===== src/rtl/cpu_pkg.sv =====
// Shared CPU definitions used by the sequential divider: FSM state
// encoding, ALU opcode for DIV and the fixed divide latency.
package cpu_pkg;

    localparam int         DIV_WIDTH   = 32;
    localparam int         DIV_LATENCY = DIV_WIDTH + 3;
    localparam logic [4:0] ALU_DIV     = 5'b01101;

    typedef enum logic [2:0] {
        IDLE = 3'd0,
        PREP = 3'd1,
        ITER = 3'd2,
        FIX  = 3'd3,
        DONE = 3'd4
    } div_state_e;

    // Edge count from start sample to the done cycle for a given operand width.
    function automatic int div_latency(input int width);
        return width + 3;
    endfunction

endpackage


===== src/rtl/div_step.sv =====
// One restoring shift-subtract step on magnitudes: shifts the next dividend
// bit into the partial remainder and subtracts the divisor if it fits.
module div_step #(
    parameter int WIDTH = 32
) (
    input  logic [WIDTH-1:0] rem_in,
    input  logic             bit_in,
    input  logic [WIDTH-1:0] divisor,
    output logic [WIDTH-1:0] rem_out,
    output logic             q_bit
);

    logic [WIDTH:0] shifted;
    logic [WIDTH:0] diff;

    assign shifted = {rem_in, bit_in};
    // rem_in < divisor keeps the difference inside WIDTH+1 bits, so the MSB is the borrow.
    assign diff    = shifted - {1'b0, divisor};
    assign q_bit   = ~diff[WIDTH];
    assign rem_out = q_bit ? diff[WIDTH-1:0] : shifted[WIDTH-1:0];

endmodule


===== src/rtl/seq_divider.sv =====
// Signed sequential divider, one quotient bit per cycle, fixed WIDTH+3 latency.
// result = {remainder, quotient}, consumed unmodified by the ALU DIV path.
module seq_divider
    import cpu_pkg::*;
#(
    parameter int WIDTH = 32
) (
    input  logic                 clock,
    input  logic                 clear,
    input  logic                 start,
    input  logic [WIDTH-1:0]     dividend,
    input  logic [WIDTH-1:0]     divisor,
    output logic                 busy,
    output logic                 done,
    output logic [2*WIDTH-1:0]   result,
    output logic                 div_by_zero
);

    localparam int CW = (WIDTH > 1) ? $clog2(WIDTH) : 1;

    div_state_e       state, state_nxt;
    logic [CW-1:0]    cnt;
    logic [WIDTH-1:0] a_cap, b_cap;
    logic [WIDTH-1:0] quo, rem, dvs;
    logic             q_neg, r_neg, dz;
    logic             cap_en;
    logic [WIDTH-1:0] step_rem;
    logic             step_q;
    logic [WIDTH-1:0] q_fix, r_fix;

    function automatic logic [WIDTH-1:0] mag(input logic [WIDTH-1:0] v);
        return v[WIDTH-1] ? -v : v;
    endfunction

    div_step #(.WIDTH(WIDTH)) u_step (
        .rem_in  (rem),
        .bit_in  (quo[WIDTH-1]),
        .divisor (dvs),
        .rem_out (step_rem),
        .q_bit   (step_q)
    );

    always_ff @(posedge clock) begin
        if (clear) state <= IDLE;
        else       state <= state_nxt;
    end

    always_comb begin
        state_nxt = state;
        case (state)
            IDLE:    if (start) state_nxt = PREP;
            PREP:    state_nxt = ITER;
            ITER:    if (cnt == CW'(WIDTH-1)) state_nxt = FIX;
            FIX:     state_nxt = DONE;
            DONE:    state_nxt = start ? PREP : IDLE;
            default: state_nxt = IDLE;
        endcase
    end

    assign busy   = (state == PREP) || (state == ITER) || (state == FIX);
    assign done   = (state == DONE);
    assign cap_en = start && ((state == IDLE) || (state == DONE));

    // Divide-by-zero forces an all-ones quotient; the magnitude loop already
    // leaves |dividend| in the remainder, so the sign fix restores the dividend.
    assign q_fix = dz ? {WIDTH{1'b1}} : (q_neg ? -quo : quo);
    assign r_fix = r_neg ? -rem : rem;

    always_ff @(posedge clock) begin
        if (clear) begin
            a_cap       <= '0;
            b_cap       <= '0;
            quo         <= '0;
            rem         <= '0;
            dvs         <= '0;
            cnt         <= '0;
            q_neg       <= 1'b0;
            r_neg       <= 1'b0;
            dz          <= 1'b0;
            result      <= '0;
            div_by_zero <= 1'b0;
        end else begin
            if (cap_en) begin
                a_cap <= dividend;
                b_cap <= divisor;
            end
            case (state)
                PREP: begin
                    quo   <= mag(a_cap);
                    dvs   <= mag(b_cap);
                    rem   <= '0;
                    cnt   <= '0;
                    q_neg <= a_cap[WIDTH-1] ^ b_cap[WIDTH-1];
                    r_neg <= a_cap[WIDTH-1];
                    dz    <= (b_cap == '0);
                end
                ITER: begin
                    rem <= step_rem;
                    quo <= {quo[WIDTH-2:0], step_q};
                    cnt <= cnt + CW'(1);
                end
                FIX: begin
                    result      <= {r_fix, q_fix};
                    div_by_zero <= dz;
                end
                default: ;
            endcase
        end
    end

endmodule


===== config.mk =====
export PLATFORM = asap7
export DESIGN_NAME = seq_divider
export DESIGN_NICKNAME = d
export VERILOG_FILES = /design/src/rtl/cpu_pkg.sv /design/src/rtl/div_step.sv /design/src/rtl/seq_divider.sv
export SDC_FILE = /design/constraint.sdc
export NUM_CORES = 1
export LEC_CHECK = 0
export ABC_AREA = 1
export BUFFER_PORTS_ARGS = -buffer_cell BUFx2_ASAP7_75t_R
export CAP_MARGIN = 20
export CORE_MARGIN = 1.5
export CORE_UTILIZATION = 65
export CORNER = TC
export DETAILED_ROUTE_END_ITERATION = 10
export GPL_TIMING_DRIVEN = 0
export PLACE_DENSITY_LB_ADDON = 0.15
export SETUP_SLACK_MARGIN = 5.0
export SLEW_MARGIN = 20
export SYNTH_ARGS = -nofsm -noshare
export SYNTH_HDL_FRONTEND = slang
export SYNTH_SLANG_ARGS = --single-unit

===== constraint.sdc =====
# times in ps, capacitances in fF
create_clock -name clock -period 700 [get_ports clock]
set_clock_uncertainty 15 [all_clocks]
set_input_delay 70 -clock clock [delete_from_list [all_inputs] [get_ports clock]]
set_output_delay 70 -clock clock [all_outputs]
set_load 0.5 [all_outputs]

==> out/metrics.cfg, run 1 <==
[run_status]
status=complete, no violations

[synth]
synth_compound_area_share_pct=30.8
async_reset_ff_share_pct=0
yosys.area_share.adder_pct=0.0807
avgSynthCellArea_um2=0.116
synth-seq-cells=236
synth_seq_area_share_pct=27.2
synth-main-ff-cell=DFFHQNx1
synth_simple_gate_area_share_pct=24.6
ys.warnings.count=1
synthCells=2174
ys_types=35
syn_area_um2=253
syn_nets=2242
synth_comb_area_leader=compound AO/OA/AOI/OAI gates
synthXorXnorAreaFrac_pct=7.99

[placed_design]
dpl.cell_count=2451
pre_cts_slack_ps=245
hpwl_um=4710
port_buffers=133
place_area_um2=267
gp_congestion=0.617

[cts]
clk_path_buf_depth=3
post-cts-setup-buffers=0
clock-sinks=236
htree_levels=1
numCtsBuffers=29
cts_tree=done
worstSkewPairLatency_ps=108
cts.reportedPaths.clkPinSlew_ps=17
root_buffer=BUFx4

[timing]
rsz0062_at_grt=no
worstMarginPinSlew_ps=134
worst_slack_ps=239
finalMaxSlewViolations=0
finalSetupTns_ps=0
holdWs_ps=6.96
slew_headroom_pct=58.1
hold_viol_final=0
fmax_ghz=2.17
fin_crit_ps=461
final.period_utilization_pct=65.9
setup_violations=0

[cells_and_area]
most-common-layout-cells=INVx1 (323), BUFx2 (320), NAND2x1 (268)
n_antenna_cell=0
final_area_um2=281
nets=2491
drive_above_1_share_pct=33.4
layout_commonest_cell=INVx1
fin_cells=2590
area_delta_synth_final_pct=11.0

[floorplan]
die_h_um=22.7
io_pins=134
fp.dieArea_um2=516
rows=72
core_area_um2=383
initial_core_util_pct=66.0
die_w_um=22.7

[grt]
overflow=0
grt_max_degree=16
grt_pass1_vias=17380
grt_util_all_layers_pct=13.6
grt_pass1_wl_um=8980

[drt]
num_vias=19132
wl_per_cell_um=2.28
drtPass1Iterations=4
wl_um=5910
drt_iter0_drc=231
drc_errors=0
ant_nets=0
drt-vias-per-instance=7.39

[job]
maxCapViolations=0

[power]
peakVddDrop_uv=2490
p_per_area_nw_per_um2=6990
power_leakage_nw=266

[worst_setup_path]
crit_end=rem[20]
worstReg2RegEnd=rem[20]
crit_start=rem[0]
r2r_cells=15
cp_max_fo=10
reg2reg_from=rem[0]
worst_setup_path_end_kind=register
worst_ep_required_time_ps=770
rrSetupSlack_ps=239
path_class=register to register
arrival_ps=532
crit_path_start_kind=register

[min_path]
worstHoldPathType=input pin to register

layer usage:
layer / up-vias / track usage, % / share of wire, % / wire [µm]
M7: - / 0 / 0.017 / 1
M1: 7525 / - / - / -
M3: 1172 / 27.5 / 47 / 2800
M5: 4 / 2.30 / 2.5 / 147
M2: 10300 / 32.5 / 38 / 2250
M4: 129 / 3.38 / 12 / 710
M6: 2 / 0 / 0 / 0
cell families after synthesis:
kind of cell | after synthesis
buffers and inverters | 439
AO/OA/AOI/OAI | 703
XOR/XNOR | 126
AND/OR/NAND/NOR | 669
flip-flops | 236
adder cells (fa/ha/maj) | 1
state kept, by name (all words and copies together), names as in the netlist, 3 cells and up:
| register | count |
|---|---|
| result | 64 |
| a_cap | 32 |
| b_cap | 32 |
| dvs | 32 |
| quo | 32 |
| rem | 32 |
| cnt | 5 |
| state | 3 |
how the worst min path moves through the flow:
stage | start | endpoint | cells after the start
2_1_floorplan | result[9] | result[9] | 1
3_3_place_gp | result[9] | result[9] | 1
3_5_place_dp | result[9] | result[9] | 1
4_1_cts | divisor[22] | b_cap[22] | 4
5_1_grt | clear | result[4] | 3
6_report | clear | result[4] | 3
final cells by class:
class | count | area [µm²]
buffer | 112 | 8.98
clock buffer | 52 | 7.63
clock inverter | 2 | 0.219
fill | 2000 | 102
inverter | 327 | 14.4
multi-input combinational | 1499 | 161
sequential | 236 | 68.8
tap | 144 | 4.20
timing repair buffer | 218 | 15.9
stage by stage:
stage	utilization (%)	total power, mW
CTS	73.2	1.95
detailed placement	69.6	1.60
floorplan	-	1.47
finish	73.3	1.96
global route	73.3	2.02
global placement	69.6	1.59
Yosys cell counts (7+ instances only):
master / n / area share (%)
NOR3x1: 14 / 0.89
OR3x1: 13 / 0.45
DFFHQNx1: 236 / 27
OAI21x1: 105 / 4.8
NAND2x2: 15 / 0.87
OR2x2: 17 / 0.59
INVx1: 323 / 5.6
BUFx3: 8 / 0.28
XNOR2x2: 23 / 1.5
AOI221x1: 7 / 0.57
BUFx6f: 7 / 0.40
OA211x2: 53 / 2.4
AO22x1: 23 / 1.2
NAND2x1: 268 / 9.3
AOI22x1: 10 / 0.58
AND4x1: 8 / 0.32
AND2x2: 78 / 2.7
AOI21x1: 245 / 11
XOR2x2: 103 / 6.5
BUFx2: 96 / 2.8
NAND3x1: 17 / 1.1
NOR2x1: 180 / 6.2
AND3x1: 49 / 1.7
AO21x1: 123 / 4.3
NOR2x2: 7 / 0.40
OA21x2: 132 / 5.3
power breakdown:
part,internal [mW],switching (mW),leakage [nW]
clock,0.200,0.152,10.3
combinational,0.421,0.649,203
sequential,0.484,0.0560,52.4
worst max-delay path, stage by stage, from the launching register on:
cell and delay (ps):
DFFHQNx1 54, BUFx6f 26, INVx1 29, FAx1 46
INVx1 32, OAI21x1 18, AOI21x1 25, NAND2x1 15
AOI21x1 19, OAI21x1 26, NAND3x1 31, NAND2x2 23
BUFx6f 30, AOI21x1 17, NAND2x1 15, AOI21x1 13
repair_timing:
action | CTS | global route
hold endpoints to repair | 65 | 3
hold buffers | 82 | 3
resized for setup | 0 | 0
Power figures use the tool's default switching activity.
==> run 2: changes to the inputs <==
CORE_UTILIZATION = 62   (was 65)
clock period = 454 ps   (was 700 ps; I/O delays follow)
==> run 2 against run 1 <==
Flip-flop and latch count did not move. Clock power rose by 49%. Design area rose by 1.8%. Sequential share of layout area fell by 0.44 points. Register-to-register slack got worse by 220 ps. Utilization fell by 2.2 points. Final cell count rose by 2.9%.
==> out/metrics.cfg, run 2 (synthesis gave the netlist of run 1 again) <==
[run_status]
status=complete, no violations

[min_path]
min_from=start
min_to=state[0]
min_path_cells=5
worstHoldPathType=input pin to register

[cts]
numCtsBuffers=29
clk_path_buf_depth=3
cts_tree=done
cts.reportedPaths.clkPinSlew_ps=16
clock-sinks=236
worstSkewPairLatency_ps=108
root_buffer=BUFx4
htree_levels=1

[cells_and_area]
layout_commonest_cell=BUFx2
area_delta_synth_final_pct=13.1
n_antenna_cell=0
largest_register_ffs=64
most-common-layout-cells=BUFx2 (387), INVx1 (322), NAND2x1 (267)
utilization_pct=71.1
largest_register=result
drive_above_1_share_pct=35.4
nets=2562

[power]
power_frac_clock_pct=17.3
power_leakage_nw=271
p_switching_mw=1.33
sequentialPowerShare_pct=27.5
combPwrFrac_pct=55.2
peakVddDrop_uv=4080
switching_share_pct=43.8
p_per_area_nw_per_um2=10600
p_int_mw=1.70

[worst_setup_path]
worst_setup_path_end_kind=register
arrival_ps=505
crit_path_start_kind=register
rrSetupSlack_ps=22
path_class=register to register
worst_ep_required_time_ps=526
reg2reg_from=quo[31]
r2r_cells=15
worstReg2RegEnd=rem[17]
cp_max_fo=10

[timing]
slew_headroom_pct=66.0
hold_viol_final=0
finalSetupTns_ps=0
setup_violations=0
fin_crit_ps=432
finalMaxSlewViolations=0
fmax_ghz=2.31
rsz0062_at_grt=no
worstMarginPinSlew_ps=109
worst_slack_ps=21.9
final.period_utilization_pct=95.2

[grt]
grt_util_all_layers_pct=13.2
grt_pass1_vias=17718
grt_pass1_wl_um=9240
grt_max_degree=16
overflow=0

[placed_design]
port_buffers=133
hpwl_um=4710
gp_congestion=0.626
pre_cts_slack_ps=-1.88

[drt]
drt-vias-per-instance=7.36
drc_errors=0
num_vias=19614
wl_per_cell_um=2.25
ant_nets=0
drtPass1Iterations=4
wl_m3_um=2920
wl_m4_um=666
wl_um=6010
wl_m2_um=2290
drt_iter0_drc=278

[floorplan]
rows=74
io_pins=134
fp.dieArea_um2=538
core_area_um2=402
initial_core_util_pct=62.8
die_h_um=23.2
die_w_um=23.2

[job]
maxCapViolations=0

-- run 2: cell types whose count changed in the layout (fill, tap and decap cells not counted), sizes merged --
cell | before | now
BUF | 382 | 451
INV | 329 | 331
-- run 2: layout make-up --
type                            count  area (µm²)
Multi-Input combinational cell   1499         161
Fill cell                        2114         116
Sequential cell                   236        68.8
Timing Repair Buffer              289        21.2
Inverter                          327        14.4
Buffer                            112        8.98
Clock buffer                       50        7.22
Tap cell                          148        4.32
Clock inverter                      4       0.335
-- run 2: worst max-delay path by stage --
stage                     endpoint    start  cells after the start
after floorplan             rem[2]   rem[0]                     15
after global placement      quo[0]   rem[0]                     12
after detailed placement    quo[0]   rem[0]                     12
after CTS                  rem[27]  quo[31]                     15
after global routing       rem[17]  quo[31]                     15
final                      rem[17]  quo[31]                     15
-- run 2: per-layer routing --
metal	global-route usage [%]	up-vias	share of wire [%]
M1	-	7667	-
M2	32.1	10582	38
M3	27.5	1226	49
M4	2.55	139	11
M5	1.88	0	2.1
M6	0	0	0
M7	0	-	0
-- run 2: worst max-delay path, stage by stage (launching register included) --
cell and delay (ps):
DFFHQNx1 48, BUFx2 33, NAND2x2 25, FAx1 29, INVx1 25, OAI21x1 16
AOI21x1 25, NAND2x1 15, AOI21x1 20, OAI21x1 26, NAND3x1 33, NAND2x2 23
BUFx6f 30, AOI21x1 17, NAND2x1 14, AOI21x1 13
-- run 2: what timing repair did --
action / 4_1_cts / 5_1_grt
hold endpoints to repair: 86 / 0
endpoints found under the setup margin: 11 / 30
setup buffers: 1 / 3
hold buffers: 152 / 0
pin swaps: 2 / 2
resized for setup: 0 / 2
-- run 2: power groups by stage --
stage          clock (mW)  combinational [mW]  sequential (mW)
6_report            0.525                1.67            0.832
5_1_grt             0.548                1.74            0.836
4_1_cts             0.526                1.66            0.831
3_5_place_dp            0                1.62            0.852
3_3_place_gp            0                1.61            0.849
2_1_floorplan           0                1.43            0.836
-- run 2: through the flow --
step / power [mW] / hold WS (ps) / instance area, µm² / std cells
final: 3.03 / 4.96 / 286 / 2665
after global routing: 3.12 / 0.802 / 286 / 2665
after CTS: 3.01 / 1.31 / 286 / 2662
after detailed placement: 2.48 / 43.1 / 267 / 2455
after global placement: 2.46 / 43.5 / 267 / 2455
after floorplan: 2.27 / 41.5 / 253 / 2174
==> run 3: changes to the inputs <==
ABC_AREA = not set   (was 1)
CORE_UTILIZATION = 61   (was 62)
==> run 3 against run 2 <==
The run now ends with negative setup slack unresolved. Sequential power decreased by 8.5%. Worst hold slack improved by 3.2 ps. Combinational power decreased by 8%. Die area decreased by 11%. Via count decreased by 14%. Critical path type unchanged. Critical endpoint is now rem[9].
==> out/metrics.cfg, run 3 <==
[worst_setup_path]
critPathMaxStageDelay_ps=54
worstReg2RegEnd=rem[9]
cp_num_buf_inv=3
cp_top_family=simple AND/OR/NAND/NOR gates
path_class=register to register
cp_max_fo=10
r2r_cells=14
worst_setup_path_end_kind=register
reg2reg_from=quo[31]
arrival_ps=544
worst_ep_required_time_ps=532
critPathSlowestCell=DFFHQNx1
rrSetupSlack_ps=-12
crit_path_start_kind=register
critical_path.cell_chain=BUFx6f > NAND2x2 > FAx1 > INVx1 > MAJx2 > AOI211x1 > OR4x1 > NAND2x1 > AND3x1 > OA31x2 > NOR2x2 > BUFx3 > OR3x1 > AO32x1

[floorplan]
core_area_um2=350
io_pins=134
die_w_um=21.8
fp.dieArea_um2=476
rows=69
initial_core_util_pct=61.8
die_h_um=21.8

[cells_and_area]
fillers=1777
layout_commonest_cell=BUFx2
largest_register=result
area_delta_synth_final_pct=17.5
most-common-layout-cells=BUFx2 (443), DFFHQNx1 (232), NAND2x1 (140)
largest_register_ffs=64
drive_above_1_share_pct=51.2
final_area_um2=254
nets=2117
n_antenna_cell=0

[min_path]
min_from=clear
worstHoldPathType=input pin to register
min_to=result[62]
min_path_cells=5

[power]
power_leakage_nw=253
peakVddDrop_uv=8620
sequentialPowerShare_pct=27.6
p_int_mw=1.77
combPwrFrac_pct=55.4
power_frac_clock_pct=17.1
p_switching_mw=0.993
p_per_area_nw_per_um2=10900
totalPowerFinal_mw=2.76
switching_share_pct=36.0

[timing]
holdWs_ps=8.20
fin_crit_ps=466
fmax_ghz=2.15
finalMaxSlewViolations=0
final.period_utilization_pct=103
rsz0062_at_grt=yes
worstMarginPinSlew_ps=95.0
slew_headroom_pct=70.3
setup_violations=27
finalSetupTns_ps=-193
hold_viol_final=0
worst_slack_ps=-11.8

[synth]
synthCells=1667
avgSynthCellArea_um2=0.130
ys.warnings.count=1
synth-main-ff-cell=DFFHQNx1
yosys.area.top_type=DFFHQNx1
async_reset_ff_share_pct=0
synthTopCellsByCount=DFFHQNx1 (236), INVx1 (141), NAND2x1 (141)
yosysMostFrequentCell=DFFHQNx1
synth-seq-cells=236
ys_top_cells_by_area=DFFHQNx1 (32%), XNOR2x2 (9.3%), OA211x2 (7.2%)
syn_nets=1735
ys_types=49
yosysTopAreaCellShare_pct=31.8
synth_seq_area_share_pct=31.8
syn_area_um2=216

[drt]
drc_errors=0
drt-vias-per-instance=7.64
wl_um=5040
ant_nets=0
drt_iter0_drc=382
wl_m2_um=2020
wl_m3_um=2280
num_vias=16840
wl_per_cell_um=2.28
drtPass1Iterations=4
wl_m4_um=638

[cts]
clock-sinks=236
worstSkewPairLatency_ps=104
htree_levels=1
cts.reportedPaths.clkPinSlew_ps=17
numCtsBuffers=27
cts_tree=done
root_buffer=BUFx4
clk_path_buf_depth=3

[grt]
overflow=0
grt_max_degree=15
grt_util_all_layers_pct=12.0
grt_pass1_vias=14793
grt_pass1_wl_um=7610

[placed_design]
pre_cts_slack_ps=-44.7
hpwl_um=3700
gp_congestion=0.594
place_area_um2=230
port_buffers=133

[job]
maxCapViolations=0

[run_status]
violations=negative setup slack
status=finished with violations

## run 3: changes by cell type in the layout (fill, tap and decap cells not counted), moves of 62 or more
cell and delta:
NOR2x1 -144, XNOR2x2 +102, OA21x2 -94, AOI21x1 -233, INVx1 -183, OA211x2 +81, OAI21x1 -62, NAND2x1 -127
## run 3: cell type report
cell class / instances / area (µm²) / area share [%]
inverter: 145 / 6.43 / 2.53
multi-input combinational: 1162 / 132 / 52.1
buffer: 124 / 9.87 / 3.88
tap: 138 / 4.02 / 1.58
clock inverter: 1 / 0.117 / 0.0459
sequential: 236 / 68.9 / 27.1
clock buffer: 45 / 6.34 / 2.50
timing repair buffer: 353 / 26.1 / 10.3
## run 3: layer usage
layer,global-route usage (%),up-vias
M1,-,6594
M2,30.9,8964
M3,23.0,1177
M4,3.00,103
M5,1.57,2
M6,0,0
M7,0,-
## run 3: how the worst max path moves through the flow
stage	start	slack [ps]	cells after the start	endpoint
finish	quo[31]	-12	14	rem[9]
global placement	dvs[0]	-39	15	rem[14]
detailed placement	dvs[0]	-45	15	rem[14]
floorplan	rem[0]	1	14	rem[12]
CTS	quo[31]	-10	15	rem[14]
global route	quo[31]	-28	14	rem[9]
## run 3: what timing repair did
item,in CTS,in global routing
resized for setup,9,9
setup buffers,18,5
gates cloned,1,0
pin swaps,13,8
endpoints found under the setup margin,45,40
hold buffers,196,0
endpoints found under the hold margin,68,0
## run 3: power by group through the flow
stage	registers, mW	clock network (mW)	logic (mW)
after floorplan	0.769	0	1.27
after global placement	0.780	0	1.40
after detailed placement	0.781	0	1.42
after CTS	0.759	0.470	1.50
after global routing	0.763	0.493	1.58
final	0.761	0.472	1.53
## run 3: worst min-delay path, cell delays in order
cell	delay (ps)
BUFx2	14
BUFx2	17
BUFx2	31
NOR2x1	13
AO32x1	20
## run 3: logic make-up after synthesis
family	synth area share [%]
fa+ha+maj	0.944
xor+xnor	13.1
compound gates	26.9
simple gates	19.8
buf+inv	7.48
flops	31.8
## run 3: through the flow
stage | utilization (%) | instances
after floorplan | - | 1667
after global placement | 65.7 | 1938
after detailed placement | 65.7 | 1938
after CTS | 72.3 | 2199
after global routing | 72.6 | 2204
final | 72.6 | 2204
